$ cat src/rtl/exec_ctrl_pkg.sv
// Shared definitions for the multi-cycle execution controller: state codes,
// instruction width, default halt opcode and the saturating increment.
package exec_ctrl_pkg;

  localparam int INSTR_W = 16;

  typedef logic [2:0] state_t;

  localparam state_t S_IDLE  = 3'd0;
  localparam state_t S_FETCH = 3'd1;
  localparam state_t S_EXEC  = 3'd2;
  localparam state_t S_MEM   = 3'd3;
  localparam state_t S_WB    = 3'd4;
  localparam state_t S_HALT  = 3'd5;

  localparam logic [INSTR_W-1:0] HALT_OPCODE_DEF = 16'hFFFF;

  // Counters up to 32 bits share this; the caller passes its own all-ones limit.
  function automatic logic [31:0] sat_inc(input logic [31:0] val,
                                          input logic [31:0] max_val);
    return (val >= max_val) ? val : val + 32'd1;
  endfunction

endpackage

$ cat src/rtl/exec_ctrl_if.sv
// Bundle between the execution controller and the decoder/datapath/debug side.
// master = exec_ctrl, slave = the surrounding core and debug logic.
interface exec_ctrl_if
  import exec_ctrl_pkg::*;
#(
  parameter int CNT_W = 16
);
  logic               run;
  logic               step;
  logic               halt_req;
  logic [INSTR_W-1:0] op;
  logic               dec_pcwe;
  logic               dec_regwe;
  logic               dec_memwe;
  logic [INSTR_W-1:0] ir;
  logic               pcwe;
  logic               pcinc;
  logic               regwe;
  logic               memwe;
  logic               zfwe;
  logic               busy;
  logic               halted;
  logic [CNT_W-1:0]   cycle_cnt;
  logic [CNT_W-1:0]   instr_cnt;

  modport master (
    input  run, step, halt_req, op, dec_pcwe, dec_regwe, dec_memwe,
    output ir, pcwe, pcinc, regwe, memwe, zfwe, busy, halted, cycle_cnt, instr_cnt
  );

  modport slave (
    output run, step, halt_req, op, dec_pcwe, dec_regwe, dec_memwe,
    input  ir, pcwe, pcinc, regwe, memwe, zfwe, busy, halted, cycle_cnt, instr_cnt
  );

endinterface

$ cat src/rtl/exec_ctrl_sat_counter.sv
// Free-running event counter that sticks at all-ones instead of wrapping.
module sat_counter
  import exec_ctrl_pkg::*;
#(
  parameter int CNT_W = 16
) (
  input  logic             clk,
  input  logic             rst_n,
  input  logic             en_i,
  input  logic             clear_i,
  output logic [CNT_W-1:0] cnt_o
);

  localparam logic [31:0] MAX_V = 32'({CNT_W{1'b1}});

  logic [CNT_W-1:0] cnt_q, cnt_d;

  always_comb begin
    cnt_d = cnt_q;
    if (clear_i)   cnt_d = '0;
    else if (en_i) cnt_d = CNT_W'(sat_inc(32'(cnt_q), MAX_V));
  end

  always_ff @(posedge clk or negedge rst_n) begin
    if (!rst_n) cnt_q <= '0;
    else        cnt_q <= cnt_d;
  end

  assign cnt_o = cnt_q;

endmodule

$ cat src/rtl/exec_ctrl.sv
// Multi-cycle sequencer: latches the instruction, qualifies decoder write
// enables by phase, and provides run/step/halt debug control plus counters.
module exec_ctrl
  import exec_ctrl_pkg::*;
#(
  parameter logic [INSTR_W-1:0] HALT_OPCODE = HALT_OPCODE_DEF,
  parameter int                 MEM_WAIT    = 2,
  parameter int                 CNT_W       = 16
) (
  input  logic         clk,
  input  logic         rst_n,
  exec_ctrl_if.master  bus
);

  localparam logic [3:0] WAIT_LOAD = 4'(MEM_WAIT);

  state_t             state_q, state_d;
  logic [INSTR_W-1:0] ir_q, ir_d;
  logic [3:0]         wait_q, wait_d;
  logic               step_flag_q, step_flag_d;
  logic               halt_pend_q, halt_pend_d;
  logic               busy;
  logic               in_wb;

  assign busy  = (state_q == S_FETCH) || (state_q == S_EXEC) ||
                 (state_q == S_MEM)   || (state_q == S_WB);
  assign in_wb = (state_q == S_WB);

  always_comb begin
    state_d     = state_q;
    ir_d        = ir_q;
    wait_d      = wait_q;
    step_flag_d = step_flag_q;
    halt_pend_d = halt_pend_q;
    if (busy) halt_pend_d = halt_pend_q | bus.halt_req;
    case (state_q)
      S_IDLE: begin
        if (bus.step) begin
          state_d     = S_FETCH;
          step_flag_d = 1'b1;
        end else if (bus.run) begin
          state_d     = S_FETCH;
          step_flag_d = 1'b0;
        end
      end
      S_FETCH: begin
        ir_d    = bus.op;
        state_d = S_EXEC;
      end
      S_EXEC: begin
        if (ir_q == HALT_OPCODE) begin
          state_d = S_HALT;
        end else if (bus.dec_memwe) begin
          state_d = S_MEM;
          wait_d  = WAIT_LOAD;
        end else begin
          state_d = S_WB;
        end
      end
      S_MEM: begin
        if (wait_q == 4'd0) state_d = S_WB;
        else                wait_d  = wait_q - 4'd1;
      end
      S_WB: begin
        // A halt_req landing in WB itself still stops at this boundary.
        if (halt_pend_q || bus.halt_req || step_flag_q) begin
          state_d     = S_IDLE;
          step_flag_d = 1'b0;
          halt_pend_d = 1'b0;
        end else begin
          state_d = S_FETCH;
        end
      end
      S_HALT:  state_d = S_HALT;
      default: state_d = S_IDLE;
    endcase
  end

  always_ff @(posedge clk or negedge rst_n) begin
    if (!rst_n) begin
      state_q     <= S_IDLE;
      ir_q        <= '0;
      wait_q      <= '0;
      step_flag_q <= 1'b0;
      halt_pend_q <= 1'b0;
    end else begin
      state_q     <= state_d;
      ir_q        <= ir_d;
      wait_q      <= wait_d;
      step_flag_q <= step_flag_d;
      halt_pend_q <= halt_pend_d;
    end
  end

  // Strobes decode only registered state, so run/step never reach them.
  assign bus.ir     = ir_q;
  assign bus.zfwe   = (state_q == S_EXEC) && (ir_q != HALT_OPCODE);
  assign bus.memwe  = (state_q == S_MEM) && (wait_q == 4'd0);
  assign bus.regwe  = in_wb && bus.dec_regwe;
  assign bus.pcwe   = in_wb && bus.dec_pcwe;
  assign bus.pcinc  = in_wb && !bus.dec_pcwe;
  assign bus.busy   = busy;
  assign bus.halted = (state_q == S_HALT);

  sat_counter #(.CNT_W(CNT_W)) u_cycle_cnt (
    .clk     (clk),
    .rst_n   (rst_n),
    .en_i    (busy),
    .clear_i (1'b0),
    .cnt_o   (bus.cycle_cnt)
  );

  sat_counter #(.CNT_W(CNT_W)) u_instr_cnt (
    .clk     (clk),
    .rst_n   (rst_n),
    .en_i    (in_wb),
    .clear_i (1'b0),
    .cnt_o   (bus.instr_cnt)
  );

endmodule

$ cat src/flat_wrapper.sv
// flat-port wrapper written by rule: the top's interface ports become plain ports
module exec_ctrl_flat import exec_ctrl_pkg::*;
#(
  parameter logic [INSTR_W-1:0] HALT_OPCODE = HALT_OPCODE_DEF,
  parameter int                 MEM_WAIT    = 2,
  parameter int                 CNT_W       = 16
)
  (clk, rst_n, bus_run, bus_step, bus_halt_req, bus_op, bus_dec_pcwe, bus_dec_regwe, bus_dec_memwe, bus_ir, bus_pcwe, bus_pcinc, bus_regwe, bus_memwe, bus_zfwe, bus_busy, bus_halted, bus_cycle_cnt, bus_instr_cnt);
  exec_ctrl_if #(.CNT_W(CNT_W)) bus_i ();
  input  logic clk;
  input  logic rst_n;
  input wire logic [$bits(bus_i.run)-1:0] bus_run;
  input wire logic [$bits(bus_i.step)-1:0] bus_step;
  input wire logic [$bits(bus_i.halt_req)-1:0] bus_halt_req;
  input wire logic [$bits(bus_i.op)-1:0] bus_op;
  input wire logic [$bits(bus_i.dec_pcwe)-1:0] bus_dec_pcwe;
  input wire logic [$bits(bus_i.dec_regwe)-1:0] bus_dec_regwe;
  input wire logic [$bits(bus_i.dec_memwe)-1:0] bus_dec_memwe;
  output wire logic [$bits(bus_i.ir)-1:0] bus_ir;
  output wire logic [$bits(bus_i.pcwe)-1:0] bus_pcwe;
  output wire logic [$bits(bus_i.pcinc)-1:0] bus_pcinc;
  output wire logic [$bits(bus_i.regwe)-1:0] bus_regwe;
  output wire logic [$bits(bus_i.memwe)-1:0] bus_memwe;
  output wire logic [$bits(bus_i.zfwe)-1:0] bus_zfwe;
  output wire logic [$bits(bus_i.busy)-1:0] bus_busy;
  output wire logic [$bits(bus_i.halted)-1:0] bus_halted;
  output wire logic [$bits(bus_i.cycle_cnt)-1:0] bus_cycle_cnt;
  output wire logic [$bits(bus_i.instr_cnt)-1:0] bus_instr_cnt;
  assign bus_i.run = bus_run;
  assign bus_i.step = bus_step;
  assign bus_i.halt_req = bus_halt_req;
  assign bus_i.op = bus_op;
  assign bus_i.dec_pcwe = bus_dec_pcwe;
  assign bus_i.dec_regwe = bus_dec_regwe;
  assign bus_i.dec_memwe = bus_dec_memwe;
  assign bus_ir = bus_i.ir;
  assign bus_pcwe = bus_i.pcwe;
  assign bus_pcinc = bus_i.pcinc;
  assign bus_regwe = bus_i.regwe;
  assign bus_memwe = bus_i.memwe;
  assign bus_zfwe = bus_i.zfwe;
  assign bus_busy = bus_i.busy;
  assign bus_halted = bus_i.halted;
  assign bus_cycle_cnt = bus_i.cycle_cnt;
  assign bus_instr_cnt = bus_i.instr_cnt;
  exec_ctrl #(.HALT_OPCODE(HALT_OPCODE), .MEM_WAIT(MEM_WAIT), .CNT_W(CNT_W)) u_core (.clk(clk), .rst_n(rst_n), .bus(bus_i));
endmodule
$ cat config.mk
export PLATFORM = ihp-sg13g2
export DESIGN_NAME = exec_ctrl_flat
export DESIGN_NICKNAME = d
export VERILOG_FILES = /design/src/rtl/exec_ctrl_pkg.sv /design/src/rtl/exec_ctrl_if.sv /design/src/rtl/exec_ctrl_sat_counter.sv /design/src/rtl/exec_ctrl.sv /design/src/flat_wrapper.sv
export SDC_FILE = /design/constraint.sdc
export NUM_CORES = 1
export LEC_CHECK = 0
export ABC_AREA = 1
export BUFFER_PORTS_ARGS = -buffer_cell sg13g2_buf_2
export CORE_UTILIZATION = 48
export DETAILED_ROUTE_END_ITERATION = 10
export PLACE_DENSITY_LB_ADDON = 0.1
export SLEW_MARGIN = 40
export SYNTH_ARGS = -nofsm -noshare
export SYNTH_HDL_FRONTEND = slang
export SYNTH_SLANG_ARGS = --single-unit
export TNS_END_PERCENT = 5
$ cat constraint.sdc
create_clock -name clk -period 1.95 [get_ports clk]
set_clock_uncertainty 0.2 [all_clocks]
set_input_delay 0.2925 -clock clk [delete_from_list [all_inputs] [get_ports clk]]
set_output_delay 0.2925 -clock clk [all_outputs]
set_load 0.005 [all_outputs]
==> qor.yml, run 1 <==
cts_sinks: 57
drc: 0
relSlewSlack_pct: 90.3
maxCapViolations: 0
ys_ff_latch: 57
antenna_found_initial: 0
die_h_microns: 139
fin_crit_sh_pct: 91.3
max_freq_mhz: 562
syn_nets: 337
yosysWarnings: 1
viasPerCell: 5.36
path_class: "reg -> reg"
netlist_instances: 313
arrival_ns: 1.79
ant_nets: 0
vias: 2519
synth.avg_cell_area_sq_um: 16.6
core_area_sq_um: 10600
synth_area_sq_um: 5210
start_util_pct: 49.2
dieArea_sq_um: 19400
grt_max_degree: 17
grt_pass1_wl_microns: 16200
synth_seq_area_share_pct: 53.6
drv_slew: 0
holdWs_ns: 0.0127
path_buf_inv: 2
num_tap_cells: 0
hp-class: "in -> reg"
min_period_ns: 1.78
nets: 489
tightest_slew_ns: 0.243
cts_made_buffers: 17
critPathLaunchType: "flop"
dp_hpwl_microns: 7610
required_ns: 1.96
clk_path_buf_depth: 2
violations: "fanout limit"
rows: 27
finalWirelength_microns: 10200
cp_max_fo: 8
clk_pin_slew_ns: 0.03
grt-ovfl-total: 0
first_pass_iters: 4
p_leak_nw: 274
diodes: 0
cts_max_level: 4
place_area_sq_um: 6070
dr.first_iter.drc_count: 134
layout-drive-gt1-share_pct: 25.3
grt_pass1_vias: 2565
finalPower_mw: 4.25
clk-insertion-delay-late_ns: 0.33
cpLargestDelayFamily: "simple AND/OR/NAND/NOR gates"
place_congestion: 0.505
io_pins: 79
cts_tree: "done"
synthToLayoutAreaGrowth_pct: 33.4
hold_viol: 0
yosysUniqueCellTypes: 23
crit_path_end_kind: "flop"
crit_path_top_delay_cell: "dfrbpq_2"
final_util_pct: 65.7
design_area_sq_um: 6950
die_w_microns: 139
status: "finished with violations"
p_per_area_nw_per_um2: 612
port_buffers: 78
wire_per_inst_microns: 21.6
grt_usage_pct: 7.46
cts-root-buf: "buf_4"
worst_path_largest_cell_delay_ns: 0.19
tns_ns: 0
peakVddDrop_v: 0.00613
drv_fanout: 1
finalSetupViolations: 0
path_cells: "nand2_2 -> nor2b_2 -> nand2_2 -> nor2b_2 -> nand2_2 -> nor2b_2 -> nand2_2 -> nor2b_2 -> nand4_1 -> nor2b_2 -> nand3_1 -> buf_1 -> nand2_2 -> buf_8 -> nand2_1 -> nand2_1"
cell usage in the layout (no fill, tap or decap):
| master | netlist | routed |
|---|---|---|
| a21oi_1 | 14 | 14 |
| and4_1 | 1 | 1 |
| buf_1 | 4 | 37 |
| buf_2 | 2 | 83 |
| buf_4 | 2 | 1 |
| buf_8 | 1 | 18 |
| dfrbpq_1 | 57 | 55 |
| dfrbpq_2 | 0 | 2 |
| dlygate4sd3_1 | 0 | 20 |
| inv_1 | 30 | 37 |
| mux2_1 | 16 | 16 |
| nand2_1 | 55 | 53 |
| nand2_2 | 5 | 7 |
| nand3_1 | 49 | 49 |
| nand3b_1 | 1 | 1 |
| nand4_1 | 6 | 6 |
| nor2_1 | 18 | 18 |
| nor2b_1 | 9 | 8 |
| nor2b_2 | 4 | 5 |
| nor3_1 | 6 | 6 |
| nor3_2 | 3 | 3 |
| nor4_1 | 1 | 1 |
| o21ai_1 | 10 | 10 |
| xnor2_1 | 11 | 11 |
| xor2_1 | 8 | 8 |
flip-flops by register name (all words and copies together) (netlist names):
name / cells
u_core.bus.ir: 16
u_core.halt_pend_q: 1
u_core.state_q: 3
u_core.step_flag_q: 1
u_core.u_cycle_cnt.cnt_o: 16
u_core.u_instr_cnt.cnt_o: 16
u_core.wait_q: 4
stage by stage:
step           cells  setup WS, ns
2_1_floorplan    313         0.105
3_3_place_gp     416         0.105
3_5_place_dp     416      -0.00681
4_1_cts          461       0.00586
5_1_grt          470      -0.00500
6_report         470         0.171
power breakdown:
group          total [mW]  internal, mW  switching, mW
Combinational        1.09         0.575          0.512
Sequential           2.19          2.04          0.154
Clock               0.974         0.628          0.346
cell type report:
class / instances / area [sq um]
fillers: 542 / 3630
flip-flops and latches: 57 / 2800
multi-input cells: 217 / 2160
repair buffers: 142 / 1400
clock buffers: 17 / 392
inverters: 30 / 163
clock inverters: 7 / 38.1
Yosys cell counts, drive strengths merged:
cell type	instances	share of area, %
mux2	16	5.6
a21oi	14	2.4
dfrbpq	57	54
xor2	8	2.2
buf	9	1.9
nor3	9	2.0
nand3b	1	0.24
nor2b	13	2.5
o21ai	10	1.7
nand4	6	1.3
nor4	1	0.21
nand3	49	8.5
and4	1	0.28
nor2	18	2.5
xnor2	11	3.1
nand2	60	8.7
inv	30	3.1
worst register-to-register path, stage by stage, from the launching register on:
cell      delay (ns)
dfrbpq_2        0.19
nand2_2         0.06
nor2b_2         0.07
nand2_2         0.07
nor2b_2         0.08
nand2_2         0.06
nor2b_2         0.07
nand2_2         0.07
nor2b_2         0.06
nand4_1         0.17
nor2b_2         0.10
nand3_1         0.14
buf_1           0.11
nand2_2         0.06
buf_8           0.10
nand2_1         0.04
nand2_1         0.04
kinds of logic (layout without fill, tap and decap cells):
logic type / Yosys count / after routing / synth area share [%]
flip-flops: 57 / 57 / 53.6
buffers and inverters: 39 / 196 / 5.05
AND/OR/NAND/NOR: 158 / 158 / 26.3
AO/OA/AOI/OAI: 24 / 24 / 4.18
XOR/XNOR: 19 / 19 / 5.30
multiplexers: 16 / 16 / 5.57
worst paths after layout:
path / from / to / slack [ns] / depth (start not counted)
min in group asynchronous: rst_n / u_core.u_cycle_cnt.cnt_o[14]$_DFFE_PN0P_ / 0.32 / 2
worst min-delay path: bus_dec_memwe / u_core.state_q[0]$_DFFE_PN0P_ / 0.01 / 3
max in group asynchronous: rst_n / u_core.u_cycle_cnt.cnt_o[9]$_DFFE_PN0P_ / 0.77 / 4
worst max register to register: u_core.u_cycle_cnt.cnt_o[0]$_DFFE_PN0P_ / u_core.u_cycle_cnt.cnt_o[12]$_DFFE_PN0P_ / 0.17 / 16
worst min register to register: u_core.wait_q[3]$_DFFE_PN0P_ / u_core.wait_q[3]$_DFFE_PN0P_ / 0.07 / 2
worst max-delay path: u_core.u_cycle_cnt.cnt_o[0]$_DFFE_PN0P_ / u_core.u_cycle_cnt.cnt_o[12]$_DFFE_PN0P_ / 0.17 / 16
metal layers:
metal / routed length [microns] / GRT usage [%] / vias to the layer above
Metal5: 1 / 0 / -
Metal4: 90 / 0 / 2
Metal3: 4240 / 10.9 / 37
Metal2: 5840 / 20.0 / 1090
Metal1: - / - / 1390
timing repair:
action	4_1_cts	5_1_grt
pin swaps	1	1
gates resized for setup	1	8
endpoints found under the hold margin	21	0
setup buffers	1	9
endpoints found under the setup margin	8	24
hold buffers	20	0
Note: power is estimated with default switching activity, not from simulation.
==> inputs of run 2 (changes only) <==
--- a/config.mk
+++ b/config.mk
@@ -10,6 +10,7 @@
 export CORE_UTILIZATION = 48
 export DETAILED_ROUTE_END_ITERATION = 10
 export PLACE_DENSITY_LB_ADDON = 0.1
+export RECOVER_POWER = 25
 export SLEW_MARGIN = 40
 export SYNTH_ARGS = -nofsm -noshare
 export SYNTH_HDL_FRONTEND = slang
==> qor.yml, run 2 (synthesized netlist as in run 1, its figures left out) <==
status: "finished with violations"
violations: "fanout limit"
critPathLaunchType: "flop"
grt-ovfl-total: 0  # unchanged
dp_slack_ns: -0.00681  # unchanged
wire_per_inst_microns: 21.6  # -0.38%
cts_sinks: 57  # unchanged
setup.worst_path.end: "u_core.u_cycle_cnt.cnt_o[12]$_DFFE_PN0P_"
drv_fanout: 1  # unchanged
worstRegToRegCells: 16  # unchanged
timing.final.ws_setup_ns: 0.169  # -0.00150 ns
nets: 489  # unchanged
maxCapViolations: 0  # unchanged
metal2Wirelength_microns: 5830  # -0.15%
finalWirelength_microns: 10100  # -0.38%
relSlewSlack_pct: 90.3  # about the same
port_buffers: 78  # unchanged
p_leak_nw: 274  # about the same
holdWs_ns: 0.0128  # +0.0000554 ns
fin_crit_sh_pct: 91.3  # about the same
start_util_pct: 49.2  # unchanged
rows: 27  # unchanged
tightest_slew_ns: 0.243  # +0.0000491 ns
clk_path_buf_depth: 2  # unchanged
cp_max_fo: 8  # unchanged
final_cell_mix: "buf_2 (71), dfrbpq_1 (55), nand2_1 (53), nand3_1 (49), buf_1 (49)"
synthToLayoutAreaGrowth_pct: 33.0
grt_pass1_wl_microns: 16200  # unchanged
clk_pin_slew_ns: 0.03  # about the same
hp-class: "in -> reg"
dpl.cell_count: 416  # unchanged
crit_path_top_delay_cell: "dfrbpq_2"
dieArea_sq_um: 19400  # unchanged
final_common_cell: "buf_2"
finalSetupViolations: 0  # unchanged
r2r-start: "u_core.u_cycle_cnt.cnt_o[0]$_DFFE_PN0P_"
path_class: "reg -> reg"
viasPerCell: 5.31  # -0.99%
arrival_ns: 1.79  # about the same
cts_max_level: 4  # unchanged
ff2ff_setup_slack_ns: 0.17  # about the same
seq_area_sq_um: 2800  # unchanged
required_ns: 1.96  # about the same
max_freq_mhz: 562  # about the same
dr.first_iter.drc_count: 130  # -3.0%
grt_pass1_vias: 2565  # unchanged
drv_slew: 0  # unchanged
die_h_microns: 139  # unchanged
hold_viol: 0  # unchanged
place_area_sq_um: 6070  # unchanged
diodes: 0  # unchanged
grt_max_degree: 17  # unchanged
num_tap_cells: 0  # unchanged
finalPower_mw: 4.24  # -0.43%
peakVddDrop_v: 0.00777  # +27%
core_area_sq_um: 10600  # unchanged
finalNonFillerCells: 470  # unchanged
clk-insertion-delay-late_ns: 0.33  # about the same
design_area_sq_um: 6930  # -0.31%
grt_usage_pct: 7.46  # unchanged
layout-drive-gt1-share_pct: 22.8  # -2.6 points
worst_path_largest_cell_delay_ns: 0.19  # about the same
place_congestion: 0.505  # unchanged
drc: 0  # unchanged
first_pass_iters: 4  # unchanged
wl_metal4_microns: 73  # -19%
dp_hpwl_microns: 7610  # unchanged
die_w_microns: 139  # unchanged
cts-root-buf: "buf_4"
cts_made_buffers: 17  # unchanged
min_period_ns: 1.78  # +0.00150 ns
ant_nets: 0  # unchanged
vias: 2494  # -0.99%
setup.worst_path.start: "u_core.u_cycle_cnt.cnt_o[0]$_DFFE_PN0P_"
tns_ns: 0  # unchanged
final_util_pct: 65.4  # -0.21 points
r2r-end: "u_core.u_cycle_cnt.cnt_o[12]$_DFFE_PN0P_"
wl_metal3_microns: 4230  # -0.31%
cts_tree: "done"
path_cells: "nand2_2 -> nor2b_2 -> nand2_2 -> nor2b_2 -> nand2_2 -> nor2b_2 -> nand2_2 -> nor2b_2 -> nand4_1 -> nor2b_2 -> nand3_1 -> buf_1 -> nand2_2 -> buf_8 -> nand2_1 -> nand2_1"
p_per_area_nw_per_um2: 612  # -0.12%
fillers: 547  # +0.92%
multi_input_area_sq_um: 2160  # unchanged
crit_path_end_kind: "flop"
antenna_found_initial: 0  # unchanged
io_pins: 79  # unchanged
[run 2: where the power goes]
| part | total, mW | internal, mW | switching [mW] |
|---|---|---|---|
| Clock | 0.974 | 0.628 | 0.346 |
| Sequential | 2.19 | 2.04 | 0.152 |
| Combinational | 1.07 | 0.560 | 0.509 |
| Total | 4.24 | 3.23 | 1.01 |
[run 2: cell type report]
| cell class | instances | area share, % |
|---|---|---|
| clock buffer | 17 | 5.66 |
| clock inverter | 7 | 0.550 |
| inverter | 30 | 2.36 |
| multi-input combinational | 217 | 31.2 |
| sequential | 57 | 40.4 |
| timing repair buffer | 142 | 19.8 |
[run 2: worst min path at each step]
stage,startpoint,endpoint,depth (start not counted)
floorplan,u_core.wait_q[3]$_DFFE_PN0P_,u_core.wait_q[3]$_DFFE_PN0P_,2
global placement,u_core.wait_q[3]$_DFFE_PN0P_,u_core.wait_q[3]$_DFFE_PN0P_,2
detailed placement,u_core.wait_q[3]$_DFFE_PN0P_,u_core.wait_q[3]$_DFFE_PN0P_,2
CTS,bus_dec_memwe,u_core.state_q[0]$_DFFE_PN0P_,3
global route,bus_dec_memwe,u_core.state_q[0]$_DFFE_PN0P_,3
finish,bus_dec_memwe,u_core.state_q[0]$_DFFE_PN0P_,3
[run 2: worst max-delay path: cells and delay by family (launching register included)]
| family | cells | cell delay, ns |
|---|---|---|
| flops | 1 | 0.19 |
| buf+inv | 2 | 0.20 |
| simple gates | 14 | 1.09 |
[run 2: layer usage]
metal   global-route usage [%]  vias to the layer above  part of all wire [%]
Metal4                       0                        0                  0.72
Metal2                    20.0                     1077                    58
Metal5                       0                        -                     0
Metal1                       -                     1390                     -
Metal3                    10.9                       27                    42
[run 2: timing repair]
item	4_1_cts	5_1_grt
endpoints found under the hold margin	21	0
hold buffers	20	0
resized for setup	1	8
pin swaps	1	1
setup endpoints to repair	8	24
setup buffers	1	9
==> inputs of run 3 (changes only) <==
--- a/config.mk
+++ b/config.mk
@@ -5,9 +5,9 @@
 export SDC_FILE = /design/constraint.sdc
 export NUM_CORES = 1
 export LEC_CHECK = 0
-export ABC_AREA = 1
 export BUFFER_PORTS_ARGS = -buffer_cell sg13g2_buf_2
-export CORE_UTILIZATION = 48
+export CORE_UTILIZATION = 49
+export CTS_BUF_LIST = sg13g2_buf_8
 export DETAILED_ROUTE_END_ITERATION = 10
 export PLACE_DENSITY_LB_ADDON = 0.1
 export RECOVER_POWER = 25
==> qor.yml, run 3 <==
status: "finished with violations"
violations: "fanout limit"
min_period_ns: 1.70  # -0.0836 ns
clk-insertion-delay-late_ns: 0.22  # -0.11 ns
finalPower_mw: 4.34  # +2.5%
synth_most_common_cell: "dfrbpq_1"
clk_path_buf_depth: 2  # unchanged
ant_nets: 0  # unchanged
design_area_sq_um: 6250  # -9.8%
cts_made_buffers: 17  # unchanged
synthTopCellsByArea: "dfrbpq_1 (56%), mux2_1 (9.4%), a21oi_1 (4.5%), nand4_1 (2.8%), nand2_1 (2.2%)"
hp-class: "in -> reg"
wire_per_inst_microns: 24.5  # +14%
cts_sinks: 57  # unchanged
hold_buffers: 0  # -100%
drv_fanout: 1  # unchanged
die_h_microns: 136  # -2.3%
finalNonFillerCells: 382  # -19%
path_cells: "buf_1 -> o21ai_1 -> nand2_2 -> inv_2 -> buf_1 -> buf_2"
switching_share_pct: 23.6  # -0.25 points
yosysUniqueCellTypes: 32  # +39%
wl_metal4_microns: 78  # +6.8%
cts-root-buf: "buf_8"
cts_max_level: 4  # unchanged
place_area_sq_um: 5810  # -4.4%
holdWs_ns: 0.0564  # +0.0437 ns
grt_max_degree: 17  # unchanged
clk_pin_slew_ns: 0.03  # about the same
p_per_area_nw_per_um2: 695  # +14%
cp_common_cell: "buf_1"
path_class: "reg -> out"
dr.first_iter.drc_count: 161  # +24%
final_common_cell: "buf_2"
crit_path_end_kind: "output port"
dpl.cell_count: 358  # -14%
io_pins: 79  # unchanged
p_leak_nw: 266  # -3.0%
finalWirelength_microns: 9360  # -7.6%
hold_viol: 0  # unchanged
num_tap_cells: 0  # unchanged
place_congestion: 0.504  # -0.24%
vias: 2228  # -11%
r2r-start: "u_core.u_instr_cnt.cnt_o[2]$_DFFE_PN0P_"
peakVddDrop_v: 0.0109  # +40%
synth_area_leader_cell: "dfrbpq_1"
metal2Wirelength_microns: 5300  # -9.1%
dp_hpwl_microns: 7210  # -5.2%
pwr-share-clk_pct: 22.7  # -0.3 points
grt-ovfl-total: 0  # unchanged
synth_seq_area_share_pct: 55.9  # +2.3 points
synth_flop_cell: "dfrbpq_1"
syn_nets: 290  # -14%
start_util_pct: 50.7  # +1.5 points
maxCapViolations: 0  # unchanged
cts_repair_resize_count: 0  # -1
final_util_pct: 63.4  # -2.1 points
grt_pass1_wl_microns: 15100  # -6.8%
p_int_mw: 3.32  # +2.8%
cts_tree: "done"
ys_ff_latch: 57  # unchanged
tns_ns: 0  # unchanged
top_layer: "Metal4"
grt_pass1_vias: 2374  # -7.4%
layout-drive-gt1-share_pct: 26.2  # +3.4 points
first_pass_iters: 4  # unchanged
worst_path_largest_cell_delay_ns: 0.23  # +0.04 ns
viasPerCell: 5.83  # +9.9%
fin_crit_sh_pct: 87.0  # -4.3 points
final_cell_mix: "buf_2 (77), dfrbpq_1 (57), mux2_1 (26), a21oi_1 (25), inv_1 (21)"
crit_path_top_delay_cell: "dfrbpq_1"
netlist_instances: 266  # -15%
tightest_slew_ns: 0.400  # +0.157 ns
synth_common_cells: "dfrbpq_1 (57), mux2_1 (26), a21oi_1 (25)"
synthToLayoutAreaGrowth_pct: 25.0
port_buffers: 78  # unchanged
switching_power_mw: 1.02  # +1.4%
antenna_found_initial: 0  # unchanged
setup.worst_path.start: "u_core.state_q[1]$_DFFE_PN0P_"
core_area_sq_um: 9860  # -6.8%
die_w_microns: 136  # -2.3%
diodes: 0  # unchanged
min_from: "bus_op[12]"
dieArea_sq_um: 18500  # -4.5%
finalSetupViolations: 0  # unchanged
required_ns: 1.46  # -0.50 ns
grt_usage_pct: 7.45  # -0.011 points
yosysTopAreaCellShare_pct: 55.9  # +2.3 points
drc: 0  # unchanged
fillers: 503  # -8.0%
cp_max_fo: 6  # -2
max_freq_mhz: 589  # +4.9%
rsz0062_at_grt: "false"
drv_slew: 0  # unchanged
timing.final.ws_setup_ns: 0.253  # +0.0836 ns
rows: 26  # -3.7%
synth_area_sq_um: 5000  # -4.0%
pwr-share-comb_pct: 23.7  # -1.6 points
nets: 401  # -18%
yosysWarnings: 1  # unchanged
critPathLaunchType: "flop"
relSlewSlack_pct: 84.0  # -6.3 points
arrival_ns: 1.20  # -0.59 ns
p_seq_share_pct: 53.6  # +1.8 points
wl_metal3_microns: 3980  # -5.8%
synth.avg_cell_area_sq_um: 18.8  # +13%
postCtsSetupRepairBufs: 0  # -1
dp_slack_ns: 0.414  # +0.421 ns
run 3: cell types whose count changed after synthesis, sizes merged, moves of 10 or more:
cell | before | now
nand2 | 60 | 16
nand3 | 49 | 10
inv | 30 | 15
a21oi | 14 | 25
and2 | 0 | 11
mux2 | 16 | 26
run 3: kinds of logic (layout without fill, tap and decap cells):
family | after synthesis | in the layout | share of synthesized area, %
buffers and inverters | 22 | 138 | 3.27
AOI/OAI and AO/OA | 39 | 39 | 7.26
DFF | 57 | 57 | 55.9
muxes | 26 | 26 | 9.44
and+or+nand+nor | 114 | 114 | 21.8
xor gates and xnor gates | 8 | 8 | 2.32
run 3: path summary, 6_finish.rpt:
kind | endpoint | slack (ns) | cells past startpoint
setup / recovery | bus_busy | 0.25 | 6
hold / removal | u_core.bus.ir[12]$_DFFE_PN0P_ | 0.06 | 2
setup reg to reg | u_core.u_instr_cnt.cnt_o[12]$_DFFE_PN0P_ | 0.40 | 4
hold reg to reg | u_core.wait_q[3]$_DFFE_PN0P_ | 0.10 | 2
max in group asynchronous | u_core.u_cycle_cnt.cnt_o[1]$_DFFE_PN0P_ | 0.83 | 3
min in group asynchronous | u_core.u_instr_cnt.cnt_o[12]$_DFFE_PN0P_ | 0.20 | 1
run 3: power by group through the flow:
| stage | registers, mW | clock network (mW) | logic [mW] |
|---|---|---|---|
| finish | 2.33 | 0.984 | 1.03 |
| global route | 2.37 | 1.05 | 1.15 |
| CTS | 2.33 | 0.997 | 1.05 |
| detailed placement | 2.34 | 0 | 1.04 |
| global placement | 2.33 | 0 | 1.03 |
| floorplan | 2.29 | 0 | 0.627 |
run 3: metal layers:
metal   GRT usage [%]  up-vias
Metal1              -     1213
Metal2           19.5      997
Metal3           11.2       18
Metal4              0        0
Metal5              0        -
run 3: area by class of cell:
type                       instances  area, sq um  area share [%]
clock buffer                      17          401            6.42
clock inverter                     7         38.1           0.610
inverter                          15         83.5            1.34
multi-input combinational        187         2040            32.7
sequential                        57         2790            44.7
timing repair buffer              99          891            14.3
run 3: worst max-delay path, delay by kind of cell, from the launching register on:
kind            cells  cell delay (ns)
simple gates        1             0.12
buf+inv             4             0.45
compound gates      1             0.19
flops               1             0.23
